$ cat src/rtl/hazard_stall_unit_if.sv
// rtl/hazard_stall_unit_if.sv - pipeline interlock control/status bundle
interface hazard_stall_unit_if #(
    parameter int CNT_W = 16
);
    // IF/ID view
    logic [4:0]       ID_Rs;
    logic [4:0]       ID_Rt;
    logic             ID_uses_rt;
    logic             ID_Branch;
    logic             ID_Jump;
    logic             branch_taken;
    logic             ID_md_use;
    // Downstream producers
    logic             ID_EX_MemRead;
    logic             ID_EX_RegWrite;
    logic [4:0]       ID_EX_Rt;
    logic [4:0]       ID_EX_Rd;
    logic             EX_MEM_MemRead;
    logic [4:0]       EX_MEM_Rd;
    logic             md_start;
    // Pipeline control and status
    logic             PCWrite;
    logic             IF_ID_Write;
    logic             ID_EX_Flush;
    logic             IF_ID_Flush;
    logic             md_busy;
    logic             md_error;
    logic [CNT_W-1:0] stall_cycles;

    modport master (
        output ID_Rs, ID_Rt, ID_uses_rt, ID_Branch, ID_Jump, branch_taken,
               ID_md_use, ID_EX_MemRead, ID_EX_RegWrite, ID_EX_Rt, ID_EX_Rd,
               EX_MEM_MemRead, EX_MEM_Rd, md_start,
        input  PCWrite, IF_ID_Write, ID_EX_Flush, IF_ID_Flush,
               md_busy, md_error, stall_cycles
    );

    modport slave (
        input  ID_Rs, ID_Rt, ID_uses_rt, ID_Branch, ID_Jump, branch_taken,
               ID_md_use, ID_EX_MemRead, ID_EX_RegWrite, ID_EX_Rt, ID_EX_Rd,
               EX_MEM_MemRead, EX_MEM_Rd, md_start,
        output PCWrite, IF_ID_Write, ID_EX_Flush, IF_ID_Flush,
               md_busy, md_error, stall_cycles
    );
endinterface

$ cat src/rtl/hazard_stall_unit.sv
// rtl/hazard_stall_unit.sv - load-use/branch/mult-div interlock with stall counter
module hazard_stall_unit #(
    parameter int MD_LATENCY = 32,
    parameter int CNT_W      = 16
) (
    input  logic              clk,
    input  logic              rst_n,
    hazard_stall_unit_if.slave bus
);
    typedef enum logic {
        S_IDLE = 1'b0,
        S_BUSY = 1'b1
    } md_state_t;

    localparam logic [5:0]       LP_CNT_INIT = 6'(MD_LATENCY - 1);
    localparam logic [CNT_W-1:0] LP_SAT      = '1;

    md_state_t        r_state;
    md_state_t        w_state_nxt;
    logic [5:0]       r_cnt;
    logic [5:0]       w_cnt_nxt;
    logic             r_md_error;
    logic             w_md_error_nxt;
    logic [CNT_W-1:0] r_stall_cycles;

    logic w_match_id_ex_rt;
    logic w_match_id_ex_rd;
    logic w_match_ex_mem_rd;
    logic w_load_use;
    logic w_br_alu;
    logic w_br_mem;
    logic w_md_haz;
    logic w_stall;
    logic w_md_busy;

    // $zero is hardwired, so a write to it can never be a true dependency.
    assign w_match_id_ex_rt  = (bus.ID_EX_Rt != 5'd0) &&
                               ((bus.ID_EX_Rt == bus.ID_Rs) ||
                                (bus.ID_uses_rt && (bus.ID_EX_Rt == bus.ID_Rt)));
    assign w_match_id_ex_rd  = (bus.ID_EX_Rd != 5'd0) &&
                               ((bus.ID_EX_Rd == bus.ID_Rs) ||
                                (bus.ID_uses_rt && (bus.ID_EX_Rd == bus.ID_Rt)));
    assign w_match_ex_mem_rd = (bus.EX_MEM_Rd != 5'd0) &&
                               ((bus.EX_MEM_Rd == bus.ID_Rs) ||
                                (bus.ID_uses_rt && (bus.EX_MEM_Rd == bus.ID_Rt)));

    assign w_md_busy  = (r_state == S_BUSY);
    assign w_load_use = bus.ID_EX_MemRead && w_match_id_ex_rt;
    assign w_br_alu   = bus.ID_Branch && bus.ID_EX_RegWrite && !bus.ID_EX_MemRead &&
                        w_match_id_ex_rd;
    assign w_br_mem   = bus.ID_Branch && bus.EX_MEM_MemRead && w_match_ex_mem_rd;
    assign w_md_haz   = bus.ID_md_use && w_md_busy;
    assign w_stall    = w_load_use | w_br_alu | w_br_mem | w_md_haz;

    // A stalled branch is re-evaluated next cycle, so its decision is dropped here.
    assign bus.PCWrite      = !w_stall;
    assign bus.IF_ID_Write  = !w_stall;
    assign bus.ID_EX_Flush  = w_stall;
    assign bus.IF_ID_Flush  = !w_stall && ((bus.ID_Branch && bus.branch_taken) || bus.ID_Jump);
    assign bus.md_busy      = w_md_busy;
    assign bus.md_error     = r_md_error;
    assign bus.stall_cycles = r_stall_cycles;

    always_ff @(posedge clk or negedge rst_n) begin
        if (!rst_n) begin
            r_state    <= S_IDLE;
            r_cnt      <= 6'd0;
            r_md_error <= 1'b0;
        end else begin
            r_state    <= w_state_nxt;
            r_cnt      <= w_cnt_nxt;
            r_md_error <= w_md_error_nxt;
        end
    end

    // A second start while busy is not restarted; the first operation keeps counting.
    always_comb begin
        w_state_nxt    = r_state;
        w_cnt_nxt      = r_cnt;
        w_md_error_nxt = r_md_error;
        case (r_state)
            S_IDLE: begin
                if (bus.md_start) begin
                    w_state_nxt = S_BUSY;
                    w_cnt_nxt   = LP_CNT_INIT;
                end
            end
            S_BUSY: begin
                if (bus.md_start) begin
                    w_md_error_nxt = 1'b1;
                end
                if (r_cnt != 6'd0) begin
                    w_cnt_nxt = r_cnt - 6'd1;
                end else begin
                    w_state_nxt = S_IDLE;
                end
            end
            default: begin
                w_state_nxt = S_IDLE;
                w_cnt_nxt   = 6'd0;
            end
        endcase
    end

    always_ff @(posedge clk or negedge rst_n) begin
        if (!rst_n) begin
            r_stall_cycles <= '0;
        end else if (w_stall && (r_stall_cycles != LP_SAT)) begin
            r_stall_cycles <= r_stall_cycles + CNT_W'(1);
        end
    end
endmodule

$ cat src/flat_wrapper.sv
// flat-port wrapper written by rule: the top's interface ports become plain ports
module hazard_stall_unit_flat 
#(
    parameter int MD_LATENCY = 32,
    parameter int CNT_W      = 16
)
  (clk, rst_n, bus_ID_Rs, bus_ID_Rt, bus_ID_uses_rt, bus_ID_Branch, bus_ID_Jump, bus_branch_taken, bus_ID_md_use, bus_ID_EX_MemRead, bus_ID_EX_RegWrite, bus_ID_EX_Rt, bus_ID_EX_Rd, bus_EX_MEM_MemRead, bus_EX_MEM_Rd, bus_md_start, bus_PCWrite, bus_IF_ID_Write, bus_ID_EX_Flush, bus_IF_ID_Flush, bus_md_busy, bus_md_error, bus_stall_cycles);
  hazard_stall_unit_if #(.CNT_W(CNT_W)) bus_i ();
  input  logic clk;
  input  logic rst_n;
  input wire logic [$bits(bus_i.ID_Rs)-1:0] bus_ID_Rs;
  input wire logic [$bits(bus_i.ID_Rt)-1:0] bus_ID_Rt;
  input wire logic [$bits(bus_i.ID_uses_rt)-1:0] bus_ID_uses_rt;
  input wire logic [$bits(bus_i.ID_Branch)-1:0] bus_ID_Branch;
  input wire logic [$bits(bus_i.ID_Jump)-1:0] bus_ID_Jump;
  input wire logic [$bits(bus_i.branch_taken)-1:0] bus_branch_taken;
  input wire logic [$bits(bus_i.ID_md_use)-1:0] bus_ID_md_use;
  input wire logic [$bits(bus_i.ID_EX_MemRead)-1:0] bus_ID_EX_MemRead;
  input wire logic [$bits(bus_i.ID_EX_RegWrite)-1:0] bus_ID_EX_RegWrite;
  input wire logic [$bits(bus_i.ID_EX_Rt)-1:0] bus_ID_EX_Rt;
  input wire logic [$bits(bus_i.ID_EX_Rd)-1:0] bus_ID_EX_Rd;
  input wire logic [$bits(bus_i.EX_MEM_MemRead)-1:0] bus_EX_MEM_MemRead;
  input wire logic [$bits(bus_i.EX_MEM_Rd)-1:0] bus_EX_MEM_Rd;
  input wire logic [$bits(bus_i.md_start)-1:0] bus_md_start;
  output wire logic [$bits(bus_i.PCWrite)-1:0] bus_PCWrite;
  output wire logic [$bits(bus_i.IF_ID_Write)-1:0] bus_IF_ID_Write;
  output wire logic [$bits(bus_i.ID_EX_Flush)-1:0] bus_ID_EX_Flush;
  output wire logic [$bits(bus_i.IF_ID_Flush)-1:0] bus_IF_ID_Flush;
  output wire logic [$bits(bus_i.md_busy)-1:0] bus_md_busy;
  output wire logic [$bits(bus_i.md_error)-1:0] bus_md_error;
  output wire logic [$bits(bus_i.stall_cycles)-1:0] bus_stall_cycles;
  assign bus_i.ID_Rs = bus_ID_Rs;
  assign bus_i.ID_Rt = bus_ID_Rt;
  assign bus_i.ID_uses_rt = bus_ID_uses_rt;
  assign bus_i.ID_Branch = bus_ID_Branch;
  assign bus_i.ID_Jump = bus_ID_Jump;
  assign bus_i.branch_taken = bus_branch_taken;
  assign bus_i.ID_md_use = bus_ID_md_use;
  assign bus_i.ID_EX_MemRead = bus_ID_EX_MemRead;
  assign bus_i.ID_EX_RegWrite = bus_ID_EX_RegWrite;
  assign bus_i.ID_EX_Rt = bus_ID_EX_Rt;
  assign bus_i.ID_EX_Rd = bus_ID_EX_Rd;
  assign bus_i.EX_MEM_MemRead = bus_EX_MEM_MemRead;
  assign bus_i.EX_MEM_Rd = bus_EX_MEM_Rd;
  assign bus_i.md_start = bus_md_start;
  assign bus_PCWrite = bus_i.PCWrite;
  assign bus_IF_ID_Write = bus_i.IF_ID_Write;
  assign bus_ID_EX_Flush = bus_i.ID_EX_Flush;
  assign bus_IF_ID_Flush = bus_i.IF_ID_Flush;
  assign bus_md_busy = bus_i.md_busy;
  assign bus_md_error = bus_i.md_error;
  assign bus_stall_cycles = bus_i.stall_cycles;
  hazard_stall_unit #(.MD_LATENCY(MD_LATENCY), .CNT_W(CNT_W)) u_core (.clk(clk), .rst_n(rst_n), .bus(bus_i));
endmodule
$ cat config.mk
export PLATFORM = ihp-sg13g2
export DESIGN_NAME = hazard_stall_unit_flat
export DESIGN_NICKNAME = d
export VERILOG_FILES = /design/src/rtl/hazard_stall_unit_if.sv /design/src/rtl/hazard_stall_unit.sv /design/src/flat_wrapper.sv
export SDC_FILE = /design/constraint.sdc
export NUM_CORES = 1
export LEC_CHECK = 0
export BUFFER_PORTS_ARGS = -buffer_cell sg13g2_buf_2
export CELL_PAD_IN_SITES_DETAIL_PLACEMENT = 1
export CELL_PAD_IN_SITES_GLOBAL_PLACEMENT = 1
export CORE_ASPECT_RATIO = 0.75
export CORE_MARGIN = 25
export CORE_UTILIZATION = 43
export DETAILED_ROUTE_END_ITERATION = 10
export PLACE_DENSITY_LB_ADDON = 0.1
export SYNTH_ARGS = -nofsm -noshare
export SYNTH_HDL_FRONTEND = slang
export SYNTH_SLANG_ARGS = --single-unit
$ cat constraint.sdc
create_clock -name clk -period 2.94 [get_ports clk]
set_input_delay 0.441 -clock clk [delete_from_list [all_inputs] [get_ports clk]]
set_output_delay 0.441 -clock clk [all_outputs]
set_load 0.01 [all_outputs]
# == Yosys cells after proc, flatten, opt, wreduce, memory -nomap -nowiden ==
# Index checks and enable logic that the tools add are counted.
# totals
reg_bits,24
word_cells,53
# op_classes
add_sub_neg,2
n_eq_ne,9
n_mux,6
bitwise,4
n_reduce_logical,28
# ops
operator,n
5-bit equality test,6
"16-bit by 1-bit adder with 16-bit output, second input constant",1
1-bit logical AND,16
"16-bit != test, second input constant",1
5-bit nonzero test,3
6-bit two-way mux,2
6-bit one-hot mux with 2 select lines,1
6-bit nonzero test,1
"6-bit by 1-bit subtractor with 6-bit output, second input constant",1
1-bit logical OR,4
"2-bit != test, second input constant",2
2-bit AND reduction,2
1-bit OR,3
1-bit logical NOT,2
1-bit two-way mux,2
1-bit one-hot mux with 2 select lines,1
1-bit NOT,1

# == Depth between registers and ports, before layout ==
# Gate-level depths: netlist (run 1).
# logic_depth
word_depth,10
depth_mapped,9

# == Worst setup path after synthesis (run 1) ==
# OpenSTA, ideal clock, no wires.
# synth_timing
path_type,input to output
start,in bus_ID_EX_Rd[2]
end,out bus_PCWrite
t_arrival_ps,1407
required_ps,2499
slack_ps,1092
path_stages,9
path_buffers,3
path_cell_list,xor2_1 nor4_1 nand3_1 a221oi_1 or3_1 buf_4 buf_2 inv_1 buf_1
# synth_between
elab_chain_cells,9
word_cells_on_any_way,11
cone_classes,2 x eq/ne; 3 x bitwise; 6 x reduce/logical
# synth_lines
item,line_no,text
from (decl),flat_wrapper.sv:21,input wire logic [$bits(bus_i.ID_EX_Rd)-1:0] bus_ID_EX_Rd;
5-bit equality test,hazard_stall_unit.sv:42,(bus.ID_uses_rt && (bus.ID_EX_Rd == bus.ID_Rt)));
1-bit logical AND,hazard_stall_unit.sv:42,
1-bit logical OR,hazard_stall_unit.sv:41,((bus.ID_EX_Rd == bus.ID_Rs) ||
1-bit logical AND *,hazard_stall_unit.sv:40,assign w_match_id_ex_rd = (bus.ID_EX_Rd != 5'd0) &&
1-bit logical AND *,hazard_stall_unit.sv:49,assign w_br_alu = bus.ID_Branch && bus.ID_EX_RegWrite && !bus.ID_EX_MemRead &&
1-bit OR * (3 in series),hazard_stall_unit.sv:53,assign w_stall = w_load_use | w_br_alu | w_br_mem | w_md_haz;
via bus_ID_EX_Flush,flat_wrapper.sv:27,output wire logic [$bits(bus_i.ID_EX_Flush)-1:0] bus_ID_EX_Flush;
1-bit logical NOT *,n/a,
to (decl),flat_wrapper.sv:25,output wire logic [$bits(bus_i.PCWrite)-1:0] bus_PCWrite;
# The timed path passes the listed nets; every way through them passes the cells marked *.

# == Worst setup path in the final report (run 1) ==
# layout_timing
start,in bus_ID_Rt[2]
end,out bus_IF_ID_Write
# layout_between
elab_chain_cells,9
word_cells_on_any_way,19
cone_classes,3 x eq/ne; 3 x bitwise; 13 x reduce/logical
# layout_lines
item,line_no,text
from (decl),flat_wrapper.sv:12,input wire logic [$bits(bus_i.ID_Rt)-1:0] bus_ID_Rt;
"5-bit equality test, on equally long branches","hazard_stall_unit.sv:39, hazard_stall_unit.sv:42",
"1-bit logical AND, on equally long branches","hazard_stall_unit.sv:39, hazard_stall_unit.sv:42",
"1-bit logical OR, on equally long branches","hazard_stall_unit.sv:38, hazard_stall_unit.sv:41",
"1-bit logical AND, on equally long branches","hazard_stall_unit.sv:37, hazard_stall_unit.sv:40",
"1-bit logical AND, on equally long branches","hazard_stall_unit.sv:48, hazard_stall_unit.sv:49",
1-bit OR,hazard_stall_unit.sv:53,
1-bit OR * (2 in series),hazard_stall_unit.sv:53,
1-bit logical NOT *,hazard_stall_unit.sv:57,assign bus.IF_ID_Write = !w_stall;
to (decl),flat_wrapper.sv:26,output wire logic [$bits(bus_i.IF_ID_Write)-1:0] bus_IF_ID_Write;
# Every way passes the cells marked *; elsewhere a longest branch is shown, timed or not.

==> impl_metrics.env, run 1 <==
export IMPL_status="completed"
export IMPL_cp_max_fo=8
export IMPL_drt_wirelength_per_cell_um=31.04
export IMPL_synth_area_sq_um=2682
export IMPL_routed_wl_metal3_mm=2.866
export IMPL_syn_to_final_growth_pct=22.19
export IMPL_period_minus_slack_ps=2043
export IMPL_antenna_found_initial=0
export IMPL_powerDensity_nw_per_um2=296.0
export IMPL_grt_pass1_wl_mm=10.57
export IMPL_fp_dieArea_sq_um=16720
export IMPL_worstHoldPathType="register to register"
export IMPL_cts_buffer_depth=2
export IMPL_synth_nets=192
export IMPL_setup_violations_final=0
export IMPL_crit_cells=9
export IMPL_design_area_sq_um=3277
export IMPL_arrival_ps=1600
export IMPL_syn_avg_cell_area_sq_um=17.19
export IMPL_fin_crit_sh=0.6947
export IMPL_slew_headroom=0.8766
export IMPL_worstMarginPinSlew_ps=309.5
export IMPL_boundaryPins=58
export IMPL_yosys_top_cells_count="dfrbpq_1 (24), xor2_1 (24), xnor2_1 (21)"
export IMPL_clock_latency_ps=200
export IMPL_syn_inst=156
export IMPL_cts_htree_levels=2
export IMPL_slowest_stage="buf_1"
export IMPL_grt_ovfl_total=0
export IMPL_row_count=17
export IMPL_route_detailed_drc=0
export IMPL_cts_buffers=5
export IMPL_ys_warnings_count=1
export IMPL_fin_skew_ps=4.254
export IMPL_max_cap_violations=0
export IMPL_synth_ff_type="dfrbpq_1"
export IMPL_r2r_start="u_core.bus.stall_cycles[0]"
export IMPL_synth_seq_area_share=0.4384
export IMPL_nets=259
export IMPL_path_class="input pin to output pin"
export IMPL_cts_setup_buffers=0
export IMPL_dp_slack_ps=893.9
export IMPL_post_synth_top_area_fraction=0.4384
export IMPL_finalPower_uw=969.9
export IMPL_drt_metal2_wl_mm=3.957
export IMPL_hold_ws_ps=288.0
export IMPL_cts_resized=0
export IMPL_synth_area_leader_cell="dfrbpq_1"
export IMPL_worstSetupEndpoint="bus_IF_ID_Write"
export IMPL_holdBufCountCts=0
export IMPL_critPathLaunchType="input pin"
export IMPL_antenna_cells=0
export IMPL_worst_slack_ps=897.5
export IMPL_slowest_delay_ps=190
export IMPL_drv_fanout=0
export IMPL_power_internal_uw=730.9
export IMPL_reg2reg_slack_ps=1160
export IMPL_ir_worst_vdd_v=0.002197
export IMPL_fmax_mhz=489.6
export IMPL_tap_cells=0
export IMPL_vias_per_cell=5.955
export IMPL_route_metal4_wl_um=35
export IMPL_tns_ps=0
export IMPL_cts_sinks=24
export IMPL_p_clk_frac=0.140
export IMPL_place_area_sq_um=3204
export IMPL_r2r_end="u_core.bus.stall_cycles[1]"
export IMPL_fillerInstances=405
export IMPL_cts_tree="done"
export IMPL_rsz0062_at_grt="no"
export IMPL_grt_max_degree=9
export IMPL_hold_viol=0
export IMPL_required_ps=2500
export IMPL_crit_family="simple AND/OR/NAND/NOR gates"
export IMPL_via_count=1316
export IMPL_drt_iter0_drc=35
export IMPL_ff2ff_path_depth=8
export IMPL_port_buffers=57
export IMPL_routabilityCongestion=0.4904
export IMPL_cp_end_kind="output pin"
export IMPL_core_area_sq_um=5830
export IMPL_final_util=0.5621
export IMPL_die_w_um=141.2
export IMPL_cts_root_buf="buf_4"
export IMPL_seqPwrFrac=0.620
export IMPL_grt_pass1_vias=1460
export IMPL_dp_hpwl_mm=5.782
export IMPL_synth_seq_cells=24
export IMPL_drv_slew=0
export IMPL_synth_cell_type_count=31
export IMPL_crit_top_cell="buf_2"
export IMPL_instances_no_fill=221
export IMPL_switching_share=0.2463
export IMPL_drtPass1Iterations=3
export IMPL_leakage_nw=155.7
export IMPL_startpoint="bus_ID_Rt[2]"
export IMPL_drt_wl_total_mm=6.860
export IMPL_power_frac_comb=0.240
export IMPL_path_cells="buf_2, xor2_1, nor4_1, nand3_1, a221oi_1, or3_1, buf_1, inv_1, buf_2"
export IMPL_ys_top_cells_by_area="dfrbpq_1 (44%), xor2_1 (13%), xnor2_1 (11%), nand3_1 (4.4%), nand4_1 (2.4%)"
export IMPL_placed_cells=216
export IMPL_crit_buf_inv=4
export IMPL_ant_nets=0
export IMPL_path_clk_slew_ps=50
export IMPL_track_usage=0.05850
export IMPL_die_h_um=118.4
export IMPL_drive_gt1_frac=0.2986
export IMPL_initial_core_util=0.4600
export IMPL_switchingPower_uw=238.9
[routing by layer]
layer,global-route usage,part of all wire,up-vias
Metal4,0,0.0051,0
Metal1,-,-,687
Metal2,0.1524,0.58,620
Metal3,0.08893,0.42,9
Metal5,0,0,-
[cell type report]
| type | count | area, sq um | area share |
|---|---|---|---|
| Inverter | 7 | 38.10 | 0.01163 |
| Multi-Input combinational cell | 121 | 1422 | 0.4341 |
| Clock buffer | 5 | 72.58 | 0.02215 |
| Sequential cell | 24 | 1176 | 0.3588 |
| Timing Repair Buffer | 64 | 567.9 | 0.1733 |
[kinds of logic after synthesis]
family,count (synthesis),share of synthesized area
AND/OR/NAND/NOR,59,0.2179
flip-flops,24,0.4384
XOR/XNOR,45,0.2436
multiplexers,2,0.01353
AO/OA/AOI/OAI,15,0.05545
buffers and inverters,11,0.03112
[worst register-to-register path: stages, from the launching register on]
cell	delay (ps)
dfrbpq_1	240
and4_1	220
and3_2	180
and3_2	170
and2_2	130
nand4_1	290
buf_1	220
nand3_1	100
xnor2_1	100
[sequential cells by signal, indices dropped and copies added (netlist names)]
signal,count
u_core.bus.md_error,1
u_core.bus.stall_cycles,16
u_core.bus.md_busy,1
u_core.r_cnt,6
[cells in the final DEF (no fill, tap or decap), drive strengths merged, types with 5 or more instances in the layout]
cell type  count
a21oi          5
buf           69
dfrbpq        24
inv            7
nand2          6
nand3         13
nand4          6
nor3           5
nor4           5
o21ai          6
xnor2         21
xor2          24
[power groups by stage]
| stage | sequential, mW | clock, mW | combinational (mW) |
|---|---|---|---|
| after detailed placement | 0.607 | 0 | 0.234 |
| final | 0.602 | 0.136 | 0.232 |
| after CTS | 0.602 | 0.139 | 0.237 |
| after floorplan | 0.607 | 0 | 0.122 |
| after global placement | 0.603 | 0 | 0.225 |
| after global routing | 0.610 | 0.152 | 0.262 |
[worst min path at each step]
stage | startpoint | to | slack [ps] | cells after the start
floorplan | u_core.r_cnt[5] | u_core.r_cnt[5] | 270 | 1
global placement | u_core.bus.md_error | u_core.bus.md_error | 270 | 1
detailed placement | u_core.bus.md_error | u_core.bus.md_error | 280 | 1
CTS | u_core.bus.md_error | u_core.bus.md_error | 290 | 1
global route | u_core.bus.md_error | u_core.bus.md_error | 300 | 1
finish | u_core.bus.md_error | u_core.bus.md_error | 290 | 1
Power figures use the tool's default switching activity.
==> run 2, diff against run 1 <==
--- a/config.mk
+++ b/config.mk
@@ -10,7 +10,7 @@
 export CELL_PAD_IN_SITES_GLOBAL_PLACEMENT = 1
 export CORE_ASPECT_RATIO = 0.75
 export CORE_MARGIN = 25
-export CORE_UTILIZATION = 43
+export CORE_UTILIZATION = 36
 export DETAILED_ROUTE_END_ITERATION = 10
 export PLACE_DENSITY_LB_ADDON = 0.1
 export SYNTH_ARGS = -nofsm -noshare
==> constraint.sdc (replaced) <==
create_clock -name clk -period 1.8 [get_ports clk]
set_input_delay 0.27 -clock clk [delete_from_list [all_inputs] [get_ports clk]]
set_output_delay 0.27 -clock clk [all_outputs]
set_load 0.01 [all_outputs]
==> impl_metrics.env, run 2 (synthesis results as in run 1) <==
export IMPL_initial_core_util=0.3776
export IMPL_route_detailed_drc=0
export IMPL_worstHoldPathType="input pin to register"
export IMPL_instances_no_fill=222
export IMPL_die_h_um=124.7
export IMPL_placed_cells=217
export IMPL_dp_hpwl_mm=5.793
export IMPL_port_buffers=57
export IMPL_routed_wl_metal3_mm=2.847
export IMPL_drv_slew=0
export IMPL_seqPwrFrac=0.627
export IMPL_antenna_found_initial=0
export IMPL_grt_max_degree=9
export IMPL_holdBufCountCts=0
export IMPL_path_class="register to register"
export IMPL_drive_gt1_frac=0.3063
export IMPL_final_util=0.4630
export IMPL_final_cell_mix="buf_2 (58), xor2_1 (24), dfrbpq_1 (24), xnor2_1 (21), nand3_1 (13)"
export IMPL_cts_buffer_depth=2
export IMPL_cts_root_buf="buf_4"
export IMPL_required_ps=1860
export IMPL_critPathLaunchType="register"
export IMPL_worstMarginPinSlew_ps=271.9
export IMPL_syn_to_final_growth_pct=22.60
export IMPL_largest_register_ffs=16
export IMPL_switching_share=0.2386
export IMPL_drt_metal2_wl_mm=3.794
export IMPL_powerDensity_nw_per_um2=477.8
export IMPL_cts_htree_levels=2
export IMPL_fmax_mhz=596.8
export IMPL_power_frac_comb=0.238
export IMPL_nets=260
export IMPL_ant_nets=0
export IMPL_period_minus_slack_ps=1675
export IMPL_fin_skew_ps=3.898
export IMPL_cts_buffers=5
export IMPL_drt_wl_total_mm=6.657
export IMPL_slew_headroom=0.8915
export IMPL_drv_fanout=0
export IMPL_clock_latency_ps=190
export IMPL_die_w_um=149.7
export IMPL_power_internal_mw=1.196
export IMPL_fin_crit_sh=0.9308
export IMPL_tap_cells=0
export IMPL_p_clk_frac=0.135
export IMPL_leakage_nw=232.3
export IMPL_via_count=1300
export IMPL_path_clk_slew_ps=50
export IMPL_drtPass1Iterations=4
export IMPL_arrival_ps=1730
export IMPL_setup_violations_final=0
export IMPL_grt_ovfl_total=0
export IMPL_status="completed"
export IMPL_hold_viol=0
export IMPL_cp_end_kind="register"
export IMPL_track_usage=0.04992
export IMPL_ir_worst_vdd_v=0.004934
export IMPL_boundaryPins=58
export IMPL_routabilityCongestion=0.5613
export IMPL_drt_wirelength_per_cell_um=29.99
export IMPL_grt_pass1_wl_mm=10.37
export IMPL_route_metal4_wl_um=15
export IMPL_final_common_cell="buf_2"
export IMPL_finalPower_mw=1.571
export IMPL_rsz0062_at_grt="no"
export IMPL_max_cap_violations=0
export IMPL_tns_ps=0
export IMPL_cts_resized=0
export IMPL_switchingPower_uw=374.8
export IMPL_cp_max_fo=8
export IMPL_fp_dieArea_sq_um=18670
export IMPL_row_count=19
export IMPL_cts_tree="done"
export IMPL_vias_per_cell=5.856
export IMPL_grt_pass1_vias=1514
export IMPL_cts_sinks=24
export IMPL_cts_setup_buffers=0
export IMPL_antenna_cells=0
export IMPL_core_area_sq_um=7102
export IMPL_drt_iter0_drc=64
## run 2: cell types whose count changed in the layout (fill, tap and decap cells not counted), sizes merged
cell,delta
buf,+1
## run 2: critical path: stages (launching register included)
cell and delay (ps):
dfrbpq_1 240, and4_1 230, and3_2 180, and3_2 170
and2_2 120, nand4_1 120, buf_1 140, buf_1 160
nand3_1 90, xnor2_1 100
## run 2: cell type report
| cell class | instances | area (sq um) |
|---|---|---|
| Fill cell | 517 | 3814 |
| Multi-Input combinational cell | 121 | 1424 |
| Sequential cell | 24 | 1176 |
| Timing Repair Buffer | 65 | 577.0 |
| Clock buffer | 5 | 72.58 |
| Inverter | 7 | 38.10 |
## run 2: layer usage
metal,global-route usage,part of all wire
Metal3,0.07905,0.43
Metal2,0.1254,0.57
Metal5,0,0
Metal4,0,0.0023
## run 2: power by group through the flow
stage / sequential, mW / clock [mW] / combinational, mW
after global routing: 1.00 / 0.237 / 0.425
after floorplan: 0.991 / 0 / 0.199
after CTS: 0.987 / 0.219 / 0.382
after detailed placement: 0.996 / 0 / 0.380
final: 0.985 / 0.212 / 0.373
after global placement: 0.988 / 0 / 0.365
## run 2: metrics by stage
stage	instance area [sq um]	setup slack [ps]	hold slack [ps]
final	3288	124.5	281.9
after global routing	3288	6.681	276.6
after CTS	3284	68.01	277.7
after detailed placement	3211	18.65	281.0
after global placement	3211	123.2	273.5
after floorplan	2682	294.3	271.0
## run 2: final timing paths
kind / start / end / slack [ps] / cells past startpoint
min in group asynchronous: rst_n / u_core.bus.stall_cycles[5] / 300 / 1
hold reg to reg: u_core.bus.md_error / u_core.bus.md_error / 290 / 1
setup / recovery: u_core.bus.stall_cycles[0] / u_core.bus.stall_cycles[11] / 120 / 9
setup reg to reg: u_core.bus.stall_cycles[0] / u_core.bus.stall_cycles[11] / 120 / 9
hold / removal: bus_md_start / u_core.bus.md_error / 280 / 2
max in group asynchronous: rst_n / u_core.r_cnt[3] / 1000 / 3
==> run 3, diff against run 2 <==
--- a/config.mk
+++ b/config.mk
@@ -5,6 +5,7 @@
 export SDC_FILE = /design/constraint.sdc
 export NUM_CORES = 1
 export LEC_CHECK = 0
+export ABC_AREA = 1
 export BUFFER_PORTS_ARGS = -buffer_cell sg13g2_buf_2
 export CELL_PAD_IN_SITES_DETAIL_PLACEMENT = 1
 export CELL_PAD_IN_SITES_GLOBAL_PLACEMENT = 1
==> impl_metrics.env, run 3 <==
export IMPL_cts_root_buf="buf_4"
export IMPL_route_detailed_drc=0
export IMPL_ys_warnings_count=1
export IMPL_rsz0062_at_grt="no"
export IMPL_grt_ovfl_total=0
export IMPL_reg2reg_slack_ps=180
export IMPL_slowest_stage="dfrbpq_1"
export IMPL_required_ps=1880
export IMPL_path_class="register to register"
export IMPL_drt_wl_total_mm=7.482
export IMPL_seqPwrFrac=0.593
export IMPL_drv_slew=0
export IMPL_largest_register_ffs=16
export IMPL_fillerInstances=597
export IMPL_die_h_um=129.9
export IMPL_port_buffers=57
export IMPL_cp_end_kind="register"
export IMPL_final_common_cell="buf_2"
export IMPL_fmax_mhz=618.4
export IMPL_vias_per_cell=5.407
export IMPL_via_count=1622
export IMPL_tap_cells=0
export IMPL_initial_core_util=0.3836
export IMPL_synth_most_common_cell="nand2_1"
export IMPL_nets=338
export IMPL_yosys_top_cells_count="nand2_1 (31), inv_1 (28), dfrbpq_1 (24)"
export IMPL_grt_pass1_wl_mm=11.49
export IMPL_synth_area_sq_um=3063
export IMPL_worst_slack_ps=183.0
export IMPL_power_internal_mw=1.180
export IMPL_drive_gt1_frac=0.2800
export IMPL_final_cell_mix="buf_2 (62), nand2_1 (31), inv_1 (28)"
export IMPL_antenna_found_initial=0
export IMPL_grt_pass1_vias=1832
export IMPL_worstHoldPathType="input pin to asynchronous set/reset pin"
export IMPL_fp_dieArea_sq_um=20330
export IMPL_cp_max_fo=7
export IMPL_path_clk_slew_ps=50
export IMPL_core_area_sq_um=7983
export IMPL_cts_sinks=24
export IMPL_synthSimpleGateAreaFrac=0.3235
export IMPL_tns_ps=0
export IMPL_synth_nets=261
export IMPL_cts_buffer_depth=2
export IMPL_syn_to_final_growth_pct=22.63
export IMPL_hold_viol=0
export IMPL_boundaryPins=58
export IMPL_placed_cells=293
export IMPL_synth_area_leader_cell="dfrbpq_1"
export IMPL_syn_inst=225
export IMPL_synth_seq_cells=24
export IMPL_status="completed"
export IMPL_antenna_cells=0
export IMPL_synth_seq_area_share=0.3839
export IMPL_cts_buffers=5
export IMPL_routabilityCongestion=0.5381
export IMPL_switchingPower_uw=417.6
export IMPL_synth_comb_area_leader="simple AND/OR/NAND/NOR gates"
export IMPL_p_clk_frac=0.138
export IMPL_slew_headroom=0.8910
export IMPL_path_cells="nand2_2, nor3_2, nand4_1, nor3_2, nand3_1, nor3_2, nand3_1, buf_2, buf_2, nand3_1, nand2_1"
export IMPL_post_synth_top_area_fraction=0.3839
export IMPL_row_count=20
export IMPL_synth_xor_area_frac=0.1469
export IMPL_slowest_delay_ps=240
export IMPL_synth_ff_type="dfrbpq_1"
export IMPL_grt_max_degree=9
export IMPL_track_usage=0.05011
export IMPL_period_minus_slack_ps=1617
export IMPL_cts_tree="done"
export IMPL_clock_latency_ps=190
export IMPL_dp_slack_ps=127.1
export IMPL_max_cap_violations=0
export IMPL_synth_cell_type_count=23
export IMPL_setup_violations_final=0
export IMPL_arrival_ps=1690
export IMPL_switching_share=0.2614
export IMPL_fin_crit_sh=0.8983
export IMPL_die_w_um=156.5
export IMPL_drt_wirelength_per_cell_um=24.94
export IMPL_drt_iter0_drc=62
export IMPL_dp_hpwl_mm=6.294
export IMPL_critPathLaunchType="register"
export IMPL_worstMarginPinSlew_ps=273.3
export IMPL_instances_no_fill=300
export IMPL_ir_worst_vdd_v=0.003917
export IMPL_fin_skew_ps=6.701
export IMPL_syn_avg_cell_area_sq_um=13.61
export IMPL_powerDensity_nw_per_um2=425.4
export IMPL_finalPower_mw=1.598
export IMPL_ys_top_cells_by_area="dfrbpq_1 (38%), xnor2_1 (11%), nand2_1 (7.3%), nand3_1 (6.8%), inv_1 (5.0%)"
export IMPL_drtPass1Iterations=4
export IMPL_synth_compound_area_frac=0.08055
export IMPL_ant_nets=0
export IMPL_holdBufCountCts=0
export IMPL_cts_htree_levels=2
export IMPL_drv_fanout=0
export IMPL_leakage_nw=252.1
export IMPL_synth_mux_area_frac=0
export IMPL_power_frac_comb=0.269
==> run 3: cell families (layout without fill, tap and decap cells) <==
kind of cell              after synthesis  count (layout)
and+or+nand+nor                       112             112
buffers and inverters                  32             107
AOI/OAI and AO/OA                      26              26
xor gates and xnor gates               31              31
DFF                                    24              24
==> run 3: per-stage QoR <==
| stage | util | area [sq um] | hold WS, ps |
|---|---|---|---|
| floorplan | - | 3063 | 257.5 |
| global placement | 0.4584 | 3660 | 270.3 |
| detailed placement | 0.4584 | 3660 | 273.1 |
| CTS | 0.4675 | 3732 | 270.9 |
| global route | 0.4705 | 3756 | 266.9 |
| finish | 0.4705 | 3756 | 276.9 |
==> run 3: final timing paths <==
check,startpoint,endpoint,cells after the start
max,u_core.bus.stall_cycles[1],u_core.bus.stall_cycles[1],11
min,rst_n,u_core.bus.stall_cycles[13],1
max reg2reg,u_core.bus.stall_cycles[1],u_core.bus.stall_cycles[1],11
min reg2reg,u_core.r_cnt[5],u_core.r_cnt[5],1
max in group asynchronous,rst_n,u_core.r_cnt[1],2
min in group clk,bus_md_start,u_core.bus.md_error,2
==> run 3: routing by layer <==
layer / share of wire / vias up / GRT usage / wire length (um)
Metal1: - / 893 / - / -
Metal2: 0.56 / 729 / 0.1236 / 4162
Metal3: 0.44 / 0 / 0.08093 / 3320
Metal4: 0 / 0 / 0 / 0
Metal5: 0 / - / 0 / 0
==> run 3: area by class of cell <==
| cell class | count | area, sq um | area share |
|---|---|---|---|
| Inverter | 28 | 152.4 | 0.04058 |
| Sequential cell | 24 | 1178 | 0.3135 |
| Multi-Input combinational cell | 169 | 1687 | 0.4493 |
| Timing Repair Buffer | 74 | 665.9 | 0.1773 |
| Clock buffer | 5 | 72.58 | 0.01932 |
==> run 3: worst max-delay path, delay by kind of cell, from the launching register on <==
kind | cells | cell delay (ps)
buffers and inverters | 2 | 260
and+or+nand+nor | 9 | 1010
DFF | 1 | 240
==> run 3: repair_timing <==
action	CTS	global route
setup buffers	0	2
hold endpoints to repair	0	0
gates resized for setup	0	5
setup endpoints to repair	0	9
==> run 3: power groups by stage <==
stage / combinational (mW) / sequential [mW] / clock (mW)
2_1_floorplan: 0.245 / 0.958 / 0
3_3_place_gp: 0.437 / 0.950 / 0
3_5_place_dp: 0.434 / 0.958 / 0
4_1_cts: 0.438 / 0.948 / 0.231
5_1_grt: 0.485 / 0.962 / 0.247
6_report: 0.430 / 0.947 / 0.220
